This run uses the ASAP7 PDK with modified .lib files. The gates' delay, capacitance and power values were changed, so the results differ from those of the original ASAP7. The other PDK files (.lef, .gds, wire RC) are unchanged.

**src/rtl/hazard_stall_ctrl.sv**
```systemverilog
// ---------------------------------------------------------------------------
// hazard_stall_ctrl
//
// Stall/bubble controller for the 5-stage pipeline. It compares the D-stage
// operand needs (Tuse) with the in-flight producers in E and M (Tnew). It also
// tracks the multi-cycle multiply/divide unit with a busy-count FSM. When a
// stall is needed, it holds the PC and the F-to-D register, and it loads a
// bubble into the D-to-E register. The E-to-M and M-to-W registers are never
// held by this block.
//
// Parameters:
//   MULT_LAT  busy cycles after a mult/multu start
//   DIV_LAT   busy cycles after a div/divu start
//   CNT_W     busy counter width (must hold max(MULT_LAT, DIV_LAT))
//
// Ports:
//   clk, reset          clock, synchronous active-high reset
//   D_rs, D_rt          source register numbers of the D-stage instruction
//   D_tuse_rs/rt        cycles until D needs the operand (3 = unused)
//   D_is_md             D instruction uses the mult/div unit
//   E_wa, E_tnew        E-stage destination and cycles until its result is ready
//   M_wa, M_tnew        M-stage destination and cycles until its result is ready
//   E_md_start/E_md_div mult/div start in E (div = 1 selects the divide latency)
//   F_pause, D_pause    hold PC / F-to-D register
//   E_flush             insert a bubble into the D-to-E register
//   md_busy             mult/div unit occupied
//   stall_cycles        (only with STALL_CNT_EN) saturating count of stall cycles
//
// Optional feature macro: STALL_CNT_EN
// ---------------------------------------------------------------------------
module hazard_stall_ctrl #(
    parameter int MULT_LAT = 5,
    parameter int DIV_LAT  = 10,
    parameter int CNT_W    = 4
) (
    input  logic       clk,
    input  logic       reset,
    input  logic [4:0] D_rs,
    input  logic [4:0] D_rt,
    input  logic [1:0] D_tuse_rs,
    input  logic [1:0] D_tuse_rt,
    input  logic       D_is_md,
    input  logic [4:0] E_wa,
    input  logic [1:0] E_tnew,
    input  logic [4:0] M_wa,
    input  logic [1:0] M_tnew,
    input  logic       E_md_start,
    input  logic       E_md_div,
    output logic       F_pause,
    output logic       D_pause,
    output logic       E_flush,
    output logic       md_busy
`ifdef STALL_CNT_EN
    ,
    output logic [31:0] stall_cycles
`endif
);

    typedef enum logic {
        IDLE,
        BUSY
    } md_state_e;

    md_state_e        state_q, state_d;
    logic [CNT_W-1:0] cnt_q, cnt_d;

    logic stall_rs;
    logic stall_rt;
    logic stall_md;
    logic stall;

    assign md_busy = (state_q == BUSY);

    // Register 0 is never a real dependency. The W stage is always forwarded,
    // so only producers in E and M whose result is still too late can stall.
    always_comb begin
        stall_rs = (D_rs != 5'd0) &&
                   (((D_rs == E_wa) && (E_tnew > D_tuse_rs)) ||
                    ((D_rs == M_wa) && (M_tnew > D_tuse_rs)));
        stall_rt = (D_rt != 5'd0) &&
                   (((D_rt == E_wa) && (E_tnew > D_tuse_rt)) ||
                    ((D_rt == M_wa) && (M_tnew > D_tuse_rt)));
        // A mult/div start in E already occupies the unit for D's purposes.
        stall_md = D_is_md && (md_busy || E_md_start);
        stall    = !reset && (stall_rs || stall_rt || stall_md);
    end

    assign F_pause = stall;
    assign D_pause = stall;
    assign E_flush = stall;

    // Busy-count FSM. A start while BUSY is a protocol violation. It is ignored
    // so that the counter keeps running the operation already in flight.
    always_comb begin
        state_d = state_q;
        cnt_d   = cnt_q;
        case (state_q)
            IDLE: begin
                if (E_md_start) begin
                    cnt_d   = E_md_div ? CNT_W'(DIV_LAT) : CNT_W'(MULT_LAT);
                    state_d = BUSY;
                end
            end
            BUSY: begin
                if (cnt_q == CNT_W'(1)) begin
                    cnt_d   = '0;
                    state_d = IDLE;
                end else begin
                    cnt_d = cnt_q - CNT_W'(1);
                end
            end
            default: begin
                cnt_d   = '0;
                state_d = IDLE;
            end
        endcase
    end

    always_ff @(posedge clk) begin
        if (reset) begin
            state_q <= IDLE;
            cnt_q   <= '0;
        end else begin
            state_q <= state_d;
            cnt_q   <= cnt_d;
        end
    end

`ifdef STALL_CNT_EN
    logic [31:0] stall_cycles_q, stall_cycles_d;

    // Saturating count of the cycles in which the pipeline was stalled.
    always_comb begin
        stall_cycles_d = stall_cycles_q;
        if (stall && (stall_cycles_q != 32'hFFFF_FFFF)) begin
            stall_cycles_d = stall_cycles_q + 32'd1;
        end
    end

    always_ff @(posedge clk) begin
        if (reset) begin
            stall_cycles_q <= 32'd0;
        end else begin
            stall_cycles_q <= stall_cycles_d;
        end
    end

    assign stall_cycles = stall_cycles_q;
`endif

endmodule
```
**config.mk**
```make
export PLATFORM = asap7
export DESIGN_NAME = hazard_stall_ctrl
export DESIGN_NICKNAME = d
export VERILOG_FILES = /design/src/rtl/hazard_stall_ctrl.sv
export SDC_FILE = /design/constraint.sdc
export NUM_CORES = 1
export LEC_CHECK = 0
export BC_NLDM_LIB_FILES = /design/modified/asap7sc7p5t_AO_RVT_FF_nldm_211120.lib /design/modified/asap7sc7p5t_INVBUF_RVT_FF_nldm_220122.lib /design/modified/asap7sc7p5t_OA_RVT_FF_nldm_211120.lib /design/modified/asap7sc7p5t_SIMPLE_RVT_FF_nldm_211120.lib /design/modified/asap7sc7p5t_SEQ_RVT_FF_nldm_220123.lib
export BUFFER_PORTS_ARGS = -buffer_cell BUFx2_ASAP7_75t_R
export CAP_MARGIN = 30
export CORE_MARGIN = 1
export CORE_UTILIZATION = 51
export CORNER = BC
export CTS_CLUSTER_SIZE = 24
export DETAILED_ROUTE_END_ITERATION = 10
export GPL_TIMING_DRIVEN = 1
export HOLD_SLACK_MARGIN = 3.0
export PLACE_DENSITY_LB_ADDON = 0.1
export RECOVER_POWER = 50
export SYNTH_ARGS = -nofsm -noshare
export SYNTH_HDL_FRONTEND = slang
export SYNTH_SLANG_ARGS = --single-unit
```
**constraint.sdc**
```tcl
# times in ps, capacitances in fF
create_clock -name clk -period 340 [get_ports clk]
set_clock_uncertainty 15 [all_clocks]
set_input_delay 0 -clock clk [delete_from_list [all_inputs] [get_ports clk]]
set_output_delay 0 -clock clk [all_outputs]
set_load 2 [all_outputs]
```
**asap7_excerpts/config.mk**
```make
# Some lines of asap7/config.mk
# A value set with ?= is a default, which the design's own settings replace.
export DONT_USE_CELLS          = *x1p*_ASAP7* *xp*_ASAP7*
export DONT_USE_CELLS          += SDF* ICG*
export PLACE_DENSITY ?= 0.60
export MIN_ROUTING_LAYER       ?= M2
export MIN_CLK_ROUTING_LAYER   ?= M4
export MAX_ROUTING_LAYER       ?= M7
```
**asap7_excerpts/tech.lef**
```lef
# Some lines of asap7/lef/asap7_tech_1x_201209.lef
LAYER M2
  TYPE ROUTING ;
  DIRECTION HORIZONTAL ;
  WIDTH 0.018 ;
  PITCH 0.045 0.036 ;
END M2
LAYER M3
  TYPE ROUTING ;
  DIRECTION VERTICAL ;
  PITCH 0.036 ;
  WIDTH 0.018 ;
END M3
LAYER M4
  TYPE ROUTING ;
  DIRECTION HORIZONTAL ;
  PITCH 0.048 ;
  WIDTH 0.024 ;
END M4
LAYER M5
  TYPE ROUTING ;
  DIRECTION VERTICAL ;
  PITCH 0.048 ;
  WIDTH 0.024 ;
END M5
LAYER M6
  TYPE ROUTING ;
  DIRECTION HORIZONTAL ;
  PITCH 0.064 ;
  WIDTH 0.032 ;
END M6
LAYER M7
  TYPE ROUTING ;
  DIRECTION VERTICAL ;
  PITCH 0.064 ;
  WIDTH 0.032 ;
  TYPE ROUTING ;
  DIRECTION VERTICAL ;
END M7
# Some lines of asap7/lef/asap7sc7p5t_28_R_1x_220121a.lef
SITE asap7sc7p5t
  CLASS CORE ;
  SIZE 0.054 BY 0.270 ;
END asap7sc7p5t
```
**asap7_excerpts/setRC.tcl**
```tcl
# Some lines of asap7/setRC.tcl
# kohm/um and fF/um, for estimates until the routed wires are extracted.
set_layer_rc -layer M2 -resistance 4.62311E-02 -capacitance 1.84542E-01
set_layer_rc -layer M3 -resistance 3.63251E-02 -capacitance 1.53955E-01
set_layer_rc -layer M4 -resistance 2.03083E-02 -capacitance 1.89434E-01
set_layer_rc -layer M5 -resistance 1.93005E-02 -capacitance 1.71593E-01
set_layer_rc -layer M6 -resistance 1.18619E-02 -capacitance 1.76146E-01
set_layer_rc -layer M7 -resistance 1.25311E-02 -capacitance 1.47030E-01
set_wire_rc -signal -resistance 3.23151E-02 -capacitance 1.73323E-01
set_wire_rc -clock -resistance 5.13971E-02 -capacitance 1.44549E-01
```
**asap7_excerpts/modified/cells.lib**
```liberty
/* modified .lib (not the original values) */
/* An excerpt, not the whole library; the values are the modified ones that the flow read. Cells:
   for some kinds of gate, the type with the most instances after synthesis. Some cells of the worst
   setup path after synthesis are included. Some of that path's arcs have their delay table, with
   only the index points near the path's slews and loads. Where several tables fit an arc's edges,
   the slowest sets its delay; tables that set no delay on this path are left out. Further tables
   are examples, with their first few index points only. Units and nominal conditions, the same in
   each file, are given once. Other cells, attributes and tables are omitted. */
/* /design/modified/asap7sc7p5t_AO_RVT_FF_nldm_211120.lib (modified) */
library (asap7sc7p5t_AO_RVT_FF_nldm_211120) {
  delay_model : table_lookup;
  capacitive_load_unit (1,ff);
  leakage_power_unit : "1pW";
  time_unit : "1ps";
  voltage_unit : "1V";
  nom_voltage : 0.77;
  lu_table_template (delay_template_7x7_x1) {
    variable_1 : input_net_transition;
    variable_2 : total_output_net_capacitance;
  }
  cell (AO21x1_ASAP7_75t_R) {
    area : 0.08748;
    pin (Y) {
      direction : output;
      function : "(A1 * A2) + (B)";
      timing () {
        related_pin : "B";
        timing_sense : positive_unate;
        timing_type : combinational;
        when : "(!A1 * A2)";
        cell_fall (delay_template_7x7_x1) {
          index_1 ("10, 20");
          index_2 ("0.72, 1.44, 2.88, 5.76");
          values ( \
            "23.346, 26.5138, 31.9966, 42.0432", \
            "26.3745, 29.5738, 35.0896, 45.141" \
          );
        }
      }
    }
    pin (A1) {
      direction : input;
      capacitance : 0.843211;
    }
    pin (A2) {
      direction : input;
      capacitance : 0.862475;
    }
    pin (B) {
      direction : input;
      capacitance : 0.86287;
    }
  }
  cell (AO22x1_ASAP7_75t_R) {
    area : 0.13122;
    leakage_power () {
      value : 28.751;
    }
    pin (Y) {
      direction : output;
      function : "(A1 * A2) + (B1 * B2)";
    }
    pin (A1) {
      direction : input;
      capacitance : 0.564565;
    }
    pin (A2) {
      direction : input;
      capacitance : 0.613486;
    }
    pin (B1) {
      direction : input;
      capacitance : 0.597701;
    }
    pin (B2) {
      direction : input;
      capacitance : 0.633935;
    }
  }
}
/* /design/modified/asap7sc7p5t_INVBUF_RVT_FF_nldm_220122.lib (modified) */
library (asap7sc7p5t_INVBUF_RVT_FF_nldm_211120) {
  lu_table_template (delay_template_7x7_x1) {
    variable_1 : input_net_transition;
    variable_2 : total_output_net_capacitance;
  }
  cell (BUFx2_ASAP7_75t_R) {
    area : 0.0729;
    leakage_power () {
      value : 37.4008;
    }
    pin (Y) {
      direction : output;
      function : "A";
      timing () {
        related_pin : "A";
        timing_sense : positive_unate;
        timing_type : combinational;
        cell_rise (delay_template_7x7_x1) {
          index_1 ("5, 10, 20");
          index_2 ("1.44, 2.88");
          values ( \
            "15.5279, 18.3264", \
            "17.3938, 20.1851", \
            "20.7003, 23.4742" \
          );
        }
      }
    }
    pin (A) {
      direction : input;
      capacitance : 0.755925;
    }
  }
  cell (INVx1_ASAP7_75t_R) {
    area : 0.04374;
    leakage_power () {
      value : 18.5912;
    }
    pin (Y) {
      direction : output;
      function : "!A";
    }
    pin (A) {
      direction : input;
      capacitance : 0.936691;
    }
  }
  cell (INVx5_ASAP7_75t_R) {
    area : 0.10206;
    pin (Y) {
      direction : output;
      function : "!A";
      timing () {
        related_pin : "A";
        timing_sense : negative_unate;
        timing_type : combinational;
        cell_fall (delay_template_7x7_x1) {
          index_1 ("40, 80, 160");
          index_2 ("2.88, 5.76, 11.52");
          values ( \
            "11.5629, 16.1393, 23.1464", \
            "14.1434, 20.2312, 29.6758", \
            "16.7516, 24.9151, 37.5253" \
          );
        }
      }
    }
    pin (A) {
      direction : input;
      capacitance : 4.42294;
    }
  }
}
/* /design/modified/asap7sc7p5t_OA_RVT_FF_nldm_211120.lib (modified) */
library (asap7sc7p5t_OA_RVT_FF_nldm_211120) {
  lu_table_template (delay_template_7x7_x1) {
    variable_1 : input_net_transition;
    variable_2 : total_output_net_capacitance;
  }
  power_lut_template (power_template_7x7_x1) {
    variable_1 : input_transition_time;
    variable_2 : total_output_net_capacitance;
  }
  cell (OA211x2_ASAP7_75t_R) {
    area : 0.11664;
    pin (Y) {
      direction : output;
      function : "(A1 * B * C) + (A2 * B * C)";
      timing () {
        related_pin : "C";
        timing_sense : positive_unate;
        timing_type : combinational;
        when : "(A1 * A2 * B)";
        cell_fall (delay_template_7x7_x1) {
          index_1 ("10, 20");
          index_2 ("1.44, 2.88");
          values ( \
            "26.377, 29.0612", \
            "29.3952, 32.084" \
          );
        }
      }
    }
    pin (A1) {
      direction : input;
      capacitance : 0.627753;
    }
    pin (A2) {
      direction : input;
      capacitance : 0.661686;
    }
    pin (B) {
      direction : input;
      capacitance : 0.50694;
    }
    pin (C) {
      direction : input;
      capacitance : 0.518823;
    }
  }
  cell (OA21x2_ASAP7_75t_R) {
    area : 0.10206;
    leakage_power () {
      value : 54.4608;
    }
    pin (Y) {
      direction : output;
      function : "(A1 * B) + (A2 * B)";
      internal_power () {
        related_pin : "B";
        when : "(!A1 * A2)";
        rise_power (power_template_7x7_x1) {
          index_1 ("5, 10");
          index_2 ("1.44, 2.88");
          values ( \
            "0.245421, 0.256779", \
            "0.238752, 0.249356" \
          );
        }
      }
    }
    pin (A1) {
      direction : input;
      capacitance : 0.717294;
    }
    pin (A2) {
      direction : input;
      capacitance : 0.752248;
    }
    pin (B) {
      direction : input;
      capacitance : 0.738132;
    }
  }
}
/* /design/modified/asap7sc7p5t_SIMPLE_RVT_FF_nldm_211120.lib (modified) */
library (asap7sc7p5t_SIMPLE_RVT_FF_nldm_250407) {
  lu_table_template (delay_template_7x7) {
    variable_1 : input_net_transition;
    variable_2 : total_output_net_capacitance;
  }
  power_lut_template (power_template_7x7) {
    variable_1 : input_transition_time;
    variable_2 : total_output_net_capacitance;
  }
  cell (AND2x2_ASAP7_75t_R) {
    area : 0.08748;
    cell_leakage_power : 72.1977;
    leakage_power () {
      value : 72.1977;
    }
    pin (Y) {
      direction : output;
      function : "(A * B)";
    }
    pin (A) {
      direction : input;
      capacitance : 0.599459;
    }
    pin (B) {
      direction : input;
      capacitance : 0.611632;
    }
  }
  cell (AND4x1_ASAP7_75t_R) {
    area : 0.10206;
    pin (Y) {
      direction : output;
      function : "(A * B * C * D)";
      timing () {
        related_pin : "A";
        timing_sense : positive_unate;
        timing_type : combinational;
        cell_fall (delay_template_7x7) {
          index_1 ("20, 40");
          index_2 ("0.72, 1.44");
          values ( \
            "17.8344, 20.281", \
            "21.8703, 24.3983" \
          );
        }
      }
    }
    pin (A) {
      direction : input;
      capacitance : 0.697045;
    }
    pin (B) {
      direction : input;
      capacitance : 0.650691;
    }
    pin (C) {
      direction : input;
      capacitance : 0.648838;
    }
    pin (D) {
      direction : input;
      capacitance : 0.667859;
    }
  }
  cell (MAJx2_ASAP7_75t_R) {
    area : 0.13122;
    cell_leakage_power : 101.935;
    leakage_power () {
      value : 101.935;
    }
    pin (Y) {
      direction : output;
      function : "(A * B) + (A * C) + (B * C)";
      timing () {
        related_pin : "A";
        timing_sense : positive_unate;
        timing_type : combinational;
        cell_rise (delay_template_7x7) {
          index_1 ("5, 10");
          index_2 ("1.44, 2.88, 5.76");
          values ( \
            "16.4109, 18.9499, 23.2933", \
            "17.8372, 20.3722, 24.7051" \
          );
        }
      }
    }
    pin (A) {
      direction : input;
      capacitance : 0.89112;
    }
    pin (B) {
      direction : input;
      capacitance : 1.68844;
    }
    pin (C) {
      direction : input;
      capacitance : 1.45403;
    }
  }
  cell (NAND2x1_ASAP7_75t_R) {
    area : 0.08748;
    cell_leakage_power : 57.688;
    leakage_power () {
      value : 57.688;
    }
    pin (Y) {
      direction : output;
      function : "(!A) + (!B)";
      timing () {
        related_pin : "A";
        timing_sense : negative_unate;
        timing_type : combinational;
        cell_rise (delay_template_7x7) {
          index_1 ("5, 10, 20");
          index_2 ("0.72, 1.44");
          values ( \
            "8.45288, 10.6353", \
            "10.2394, 12.4349", \
            "13.4008, 16.0131" \
          );
        }
      }
    }
    pin (A) {
      direction : input;
      capacitance : 1.01424;
    }
    pin (B) {
      direction : input;
      capacitance : 1.01572;
    }
  }
  cell (NOR2x1_ASAP7_75t_R) {
    area : 0.08748;
    cell_leakage_power : 26.1476;
    leakage_power () {
      value : 26.1476;
    }
    pin (Y) {
      direction : output;
      function : "(!A * !B)";
      timing () {
        related_pin : "A";
        timing_sense : negative_unate;
        timing_type : combinational;
        cell_rise (delay_template_7x7) {
          index_1 ("5, 10");
          index_2 ("0.72, 1.44");
          values ( \
            "6.17799, 7.89804", \
            "7.28769, 9.06264" \
          );
        }
      }
    }
    pin (A) {
      direction : input;
      capacitance : 1.45985;
    }
    pin (B) {
      direction : input;
      capacitance : 1.47961;
    }
  }
  cell (OR5x1_ASAP7_75t_R) {
    area : 0.11664;
    cell_leakage_power : 34.486;
    leakage_power () {
      value : 34.486;
    }
    pin (Y) {
      direction : output;
      function : "(A) + (B) + (C) + (D) + (E)";
      timing () {
        related_pin : "A";
        timing_sense : positive_unate;
        timing_type : combinational;
        cell_rise (delay_template_7x7) {
          index_1 ("5, 10");
          index_2 ("0.72, 1.44, 2.88");
          values ( \
            "13.543, 15.9627, 20.3536", \
            "15.2591, 17.6784, 22.08" \
          );
        }
      }
    }
    pin (A) {
      direction : input;
      capacitance : 0.799949;
    }
    pin (B) {
      direction : input;
      capacitance : 0.736694;
    }
    pin (C) {
      direction : input;
      capacitance : 0.733868;
    }
    pin (D) {
      direction : input;
      capacitance : 0.734441;
    }
    pin (E) {
      direction : input;
      capacitance : 0.791925;
    }
  }
  cell (XNOR2x2_ASAP7_75t_R) {
    area : 0.16038;
    cell_leakage_power : 69.4643;
    leakage_power () {
      value : 69.4643;
    }
    pin (Y) {
      direction : output;
      function : "(A * B) + (!A * !B)";
      timing () {
        related_pin : "A";
        timing_sense : non_unate;
        timing_type : combinational;
        cell_rise (delay_template_7x7) {
          index_1 ("5, 10");
          index_2 ("1.44, 2.88");
          values ( \
            "18.8691, 20.9325", \
            "19.9205, 21.9888" \
          );
        }
      }
      internal_power () {
        related_pin : "B";
        rise_power (power_template_7x7) {
          index_1 ("5, 10, 20");
          index_2 ("1.44, 2.88");
          values ( \
            "1.47345, 1.4967", \
            "1.45937, 1.48123", \
            "1.45084, 1.47314" \
          );
        }
      }
    }
    pin (A) {
      direction : input;
      capacitance : 1.26622;
    }
    pin (B) {
      direction : input;
      capacitance : 1.18678;
    }
  }
}
/* /design/modified/asap7sc7p5t_SEQ_RVT_FF_nldm_220123.lib (modified) */
library (asap7sc7p5t_SEQ_RVT_FF_nldm_220123) {
  lu_table_template (delay_template_7x7) {
    variable_1 : input_net_transition;
    variable_2 : total_output_net_capacitance;
  }
  power_lut_template (passive_power_template_7x1) {
    variable_1 : input_transition_time;
  }
  cell (DFFHQNx1_ASAP7_75t_R) {
    area : 0.2916;
    leakage_power () {
      value : 57.2652;
    }
    pin (QN) {
      direction : output;
      function : "IQN";
      timing () {
        related_pin : "CLK";
        timing_sense : non_unate;
        timing_type : rising_edge;
        cell_rise (delay_template_7x7) {
          index_1 ("5, 10");
          index_2 ("2.88, 5.76, 11.52, 23.04");
          values ( \
            "67.6273, 82.1227, 107.496, 155.842", \
            "70.0748, 84.6028, 109.997, 158.325" \
          );
        }
      }
    }
    pin (CLK) {
      direction : input;
      capacitance : 0.662953;
      internal_power () {
        when : "(!D * !QN)";
        fall_power (passive_power_template_7x1) {
          index_1 ("5, 10, 20");
          values ( \
            "0.715339, 0.709565, 0.704426" \
          );
        }
      }
    }
    pin (D) {
      direction : input;
      capacitance : 0.789114;
    }
    ff (IQN,IQNN) {
      clocked_on : "CLK";
      next_state : "!D";
    }
  }
}
```
# results with the modified .lib
# [The excerpt's cells in the synthesized netlist]
[synth_cells_by_type] cell_type="XNOR2x2" count=21 area_um2=3.368
[synth_cells_by_type] cell_type="OA21x2" count=9 area_um2=0.919
[synth_cells_by_type] cell_type="INVx1" count=9 area_um2=0.394
[synth_cells_by_type] cell_type="DFFHQNx1" count=5 area_um2=1.458
[synth_cells_by_type] cell_type="OA211x2" count=5 area_um2=0.583
[synth_cells_by_type] cell_type="AO22x1" count=4 area_um2=0.525
[synth_cells_by_type] cell_type="AND2x2" count=4 area_um2=0.350
[synth_cells_by_type] cell_type="AND4x1" count=3 area_um2=0.306
[synth_cells_by_type] cell_type="NOR2x1" count=3 area_um2=0.262
[synth_cells_by_type] cell_type="NAND2x1" count=2 area_um2=0.175
[synth_cells_by_type] cell_type="BUFx2" count=2 area_um2=0.146
[synth_cells_by_type] cell_type="MAJx2" count=1 area_um2=0.131
[synth_cells_by_type] cell_type="OR5x1" count=1 area_um2=0.117
[synth_cells_by_type] cell_type="INVx5" count=1 area_um2=0.102
[synth_cells_by_type] cell_type="AO21x1" count=1 area_um2=0.087
[synth_cells_by_type] cell_type="other types (8)" count=9 area_um2=1.021
[synth_cells_by_type] cell_type="total" count=80 area_um2=9.944

# [Worst setup path after synthesis, arc by arc]
# Ideal clock, no wire load.
[synth_path_start] kind="reg2reg" launch_clock_arrival_ps=0.0
[synth_arcs] cell_type="DFFHQNx1" arc="CLK to QN" edges="rise to rise" input_transition_ps=0.0 output_load_fF=8.94 arc_delay_ps=93.6 t_out_ps=93.6
[synth_arcs] cell_type="INVx5" arc="A to Y" edges="rise to fall" input_transition_ps=95.1 output_load_fF=6.45 arc_delay_ps=22.3 t_out_ps=116.0
[synth_arcs] cell_type="AND4x1" arc="A to Y" edges="fall to fall" input_transition_ps=31.9 output_load_fF=0.86 arc_delay_ps=20.7 t_out_ps=136.7
[synth_arcs] cell_type="AO21x1" arc="B to Y" edges="fall to fall" input_transition_ps=10.0 output_load_fF=1.45 arc_delay_ps=26.5 t_out_ps=163.2
[synth_arcs] cell_type="OA211x2" arc="C to Y" edges="fall to fall" input_transition_ps=17.9 output_load_fF=1.33 arc_delay_ps=28.6 t_out_ps=191.8
[synth_arcs] cell_type="AOI211x1" arc="B to Y" edges="fall to rise" input_transition_ps=10.1 output_load_fF=0.79 arc_delay_ps=15.6 t_out_ps=207.4
[synth_capture] arrival_ps=207.4 required_time_ps=306.9 slack_ps=99.5

# results with the modified .lib
==> flow_metrics.env <==
export IMPL_synth_common_cells="XNOR2x2, INVx1, OA21x2"
export IMPL_grt_overflow=0
export IMPL_critPathCaptureType="register"
export IMPL_status="finished, final reports clean"
export IMPL_max_freq_mhz=3740
export IMPL_grt_usage=0.0720
export IMPL_viasPerCell=5.71
export IMPL_worstPathArrival_ps=276
export IMPL_relSlewSlack=0.668
export IMPL_rsz0062_at_grt="no"
export IMPL_r2r_start="md_busy$_SDFF_PP0_"
export IMPL_slew_violations=0
export IMPL_worstMarginPinSlew_ps=106
export IMPL_cts_sinks=5
export IMPL_synth_top_area_share=0.339
export IMPL_drt_total_wl_um=229
export IMPL_wl_per_cell_um=1.43
export IMPL_reg2reg_slack_ps=73
export IMPL_hold_path_class="in -> reg"
export IMPL_fp_dieH_um=6.42
export IMPL_synth_top_area_cell="XNOR2x2"
export IMPL_cts_max_level=1
export IMPL_hold_viol_final=0
export IMPL_crit_start="md_busy$_SDFF_PP0_"
export IMPL_clock_latency_ps=35
export IMPL_pre_cts_ws_ps=95.8
export IMPL_synth_flop_cell="DFFHQNx1"
export IMPL_yosysMostFrequentCell="XNOR2x2"
export IMPL_start_kind="register"
export IMPL_ys_ff_latch=5
export IMPL_drt_pass1_iterations=4
export IMPL_grt_pass1_vias=942
export IMPL_critPathKind="reg -> reg"
export IMPL_drt_iter0_drc=20
export IMPL_synthTopCellsByArea="XNOR2x2, DFFHQNx1, OA21x2"
export IMPL_n_fill_cell=114
export IMPL_critPathRequiredTime_ps=349
export IMPL_maxCapViolations=0
export IMPL_drive_above_1_share=0.734
export IMPL_multi_input_area_sq_um=7.79
export IMPL_die_area_sq_um=41.2
export IMPL_period_needed_ps=267
export IMPL_crit_end="cnt_q[3]$_SDFFE_PP0P_"
export IMPL_vias=913
export IMPL_ys_seq_area_frac=0.147
export IMPL_cts_reportedPaths_clkPinSlew_ps=12
export IMPL_core_area_sq_um=18.9
export IMPL_peakVddDrop_mv=2.98
export IMPL_avgSynthCellArea_sq_um=0.124
export IMPL_synth_area_sq_um=9.94
export IMPL_grtUsagem3=0.132
export IMPL_ant_nets=0
export IMPL_yosysWarningCount=1
export IMPL_yosys_cell_types_count=23
export IMPL_grt_pass1_wl_um=376
export IMPL_fin_tns_setup_ps=0
export IMPL_rows=16
export IMPL_cts_tree="built"
export IMPL_r2r_cells=6
export IMPL_diodes=0
export IMPL_seq_area_sq_um=1.46
export IMPL_m2_usage=0.143
export IMPL_die_w_um=6.42
export IMPL_p_leak_nw=4.50
export IMPL_grt_start_max_net_pins=8
export IMPL_initial_utilization=0.526
export IMPL_setup_slack_ps=72.6
export IMPL_r2r_end="cnt_q[3]$_SDFFE_PP0P_"
export IMPL_power_density_mw_per_mm2=7900
export IMPL_area_growth_pct=44.6
export IMPL_syn_inst=80
export IMPL_async_flop_share=0
export IMPL_place_gp_congestion=0.490
export IMPL_hold_ws_ps=11.5
export IMPL_portBuffers=36
export IMPL_use_m4=0.0434
export IMPL_min_period_over_period=0.787
export IMPL_ioPinCount=37
export IMPL_clockBufferDepth=2
export IMPL_top_usage_layer="M2"
export IMPL_path_max_fanout=7
export IMPL_cts_root_buf="BUFx2"
export IMPL_setup_violations=0
export IMPL_dp_final_hpwl_um=195
export IMPL_drc=0
export IMPL_numCtsBuffers=3
export IMPL_syn_nets=113
export IMPL_fin_nets=162
[registers in the layout (all words and copies together) (netlist names)]
| register | count |
|---|---|
| md_busy | 1 |
| cnt_q | 4 |
[worst max-delay path: stages, from the launching register on]
cell,delay (ps)
DFFHQNx1,102
INVx5,21
AND4x1,22
AO21x1,28
OA211x2,29
AOI211x1,16
BUFx2,21
[area by class of cell]
type	instances	share of cell area
timing repair buffer	46	0.233
tap	32	0.0649
multi-input combinational	62	0.542
clock buffer	4	0.0203
sequential	5	0.101
inverter	11	0.0385
[where the power goes]
part	leakage, nW	internal [W]	total (W)	switching [W]
clock network	0.0748	0.0000126	0.0000240	0.0000114
registers	0.303	0.0000247	0.0000293	0.00000453
logic	4.12	0.0000385	0.0000603	0.0000218
[cell usage in the layout, fill, tap and decap left out]
| cell type | synthesis | layout |
|---|---|---|
| BUFx2 | 2 | 50 |
| XNOR2x2 | 21 | 21 |
| INVx1 | 9 | 9 |
| OA21x2 | 9 | 9 |
| OA211x2 | 5 | 5 |
| DFFHQNx1 | 5 | 5 |
| AND2x2 | 4 | 4 |
| AO22x1 | 4 | 4 |
| AND4x1 | 3 | 3 |
| NOR2x1 | 3 | 3 |
| AND5x1 | 2 | 2 |
| NAND2x1 | 2 | 2 |
| INVx5 | 1 | 1 |
| INVx2 | 1 | 1 |
| MAJx2 | 1 | 1 |
| OR4x1 | 1 | 1 |
| AND3x1 | 1 | 1 |
| OR5x1 | 1 | 1 |
| AO221x2 | 1 | 1 |
| AND4x2 | 1 | 1 |
| AO21x1 | 1 | 1 |
| AOI211x1 | 1 | 1 |
| OR3x1 | 1 | 1 |
[worst min-delay path by stage]
| stage | from | cells past startpoint | to |
|---|---|---|---|
| floorplan | reset | 1 | cnt_q[3]$_SDFFE_PP0P_ |
| global placement | reset | 2 | cnt_q[3]$_SDFFE_PP0P_ |
| detailed placement | reset | 2 | cnt_q[3]$_SDFFE_PP0P_ |
| CTS | reset | 5 | cnt_q[3]$_SDFFE_PP0P_ |
| global route | reset | 5 | cnt_q[3]$_SDFFE_PP0P_ |
| finish | reset | 5 | cnt_q[3]$_SDFFE_PP0P_ |
[repair_timing]
| item | CTS | global route |
|---|---|---|
| resized for setup | 0 | 0 |
| hold buffers | 10 | 0 |
| hold endpoints to repair | 5 | 0 |
| setup buffers | 0 | 0 |
[logic make-up after synthesis]
family	synth area share
compound gates	0.246
xor+xnor	0.339
simple gates	0.185
fa+ha+maj	0.0132
buf+inv	0.0704
flops	0.147
[through the flow]
step / power [W] / instance area (sq um) / utilization / std cells
after global placement: 0.0000861 / 13.4 / 0.707 / 146
after floorplan: 0.0000709 / 9.94 / - / 80
after global routing: 0.000117 / 14.4 / 0.761 / 160
after detailed placement: 0.0000866 / 13.4 / 0.707 / 146
final: 0.000114 / 14.4 / 0.761 / 160
after CTS: 0.000114 / 14.4 / 0.761 / 160
[routing by layer]
layer | vias up | routed length, um | part of all wire
M5 | 0 | 20 | 0.087
M2 | 445 | 81 | 0.35
M4 | 25 | 27 | 0.12
M3 | 66 | 99 | 0.43
M1 | 377 | - | -
M7 | - | 0 | 0
M6 | 0 | 0 | 0
No activity file was read; power rests on OpenSTA's default activity.
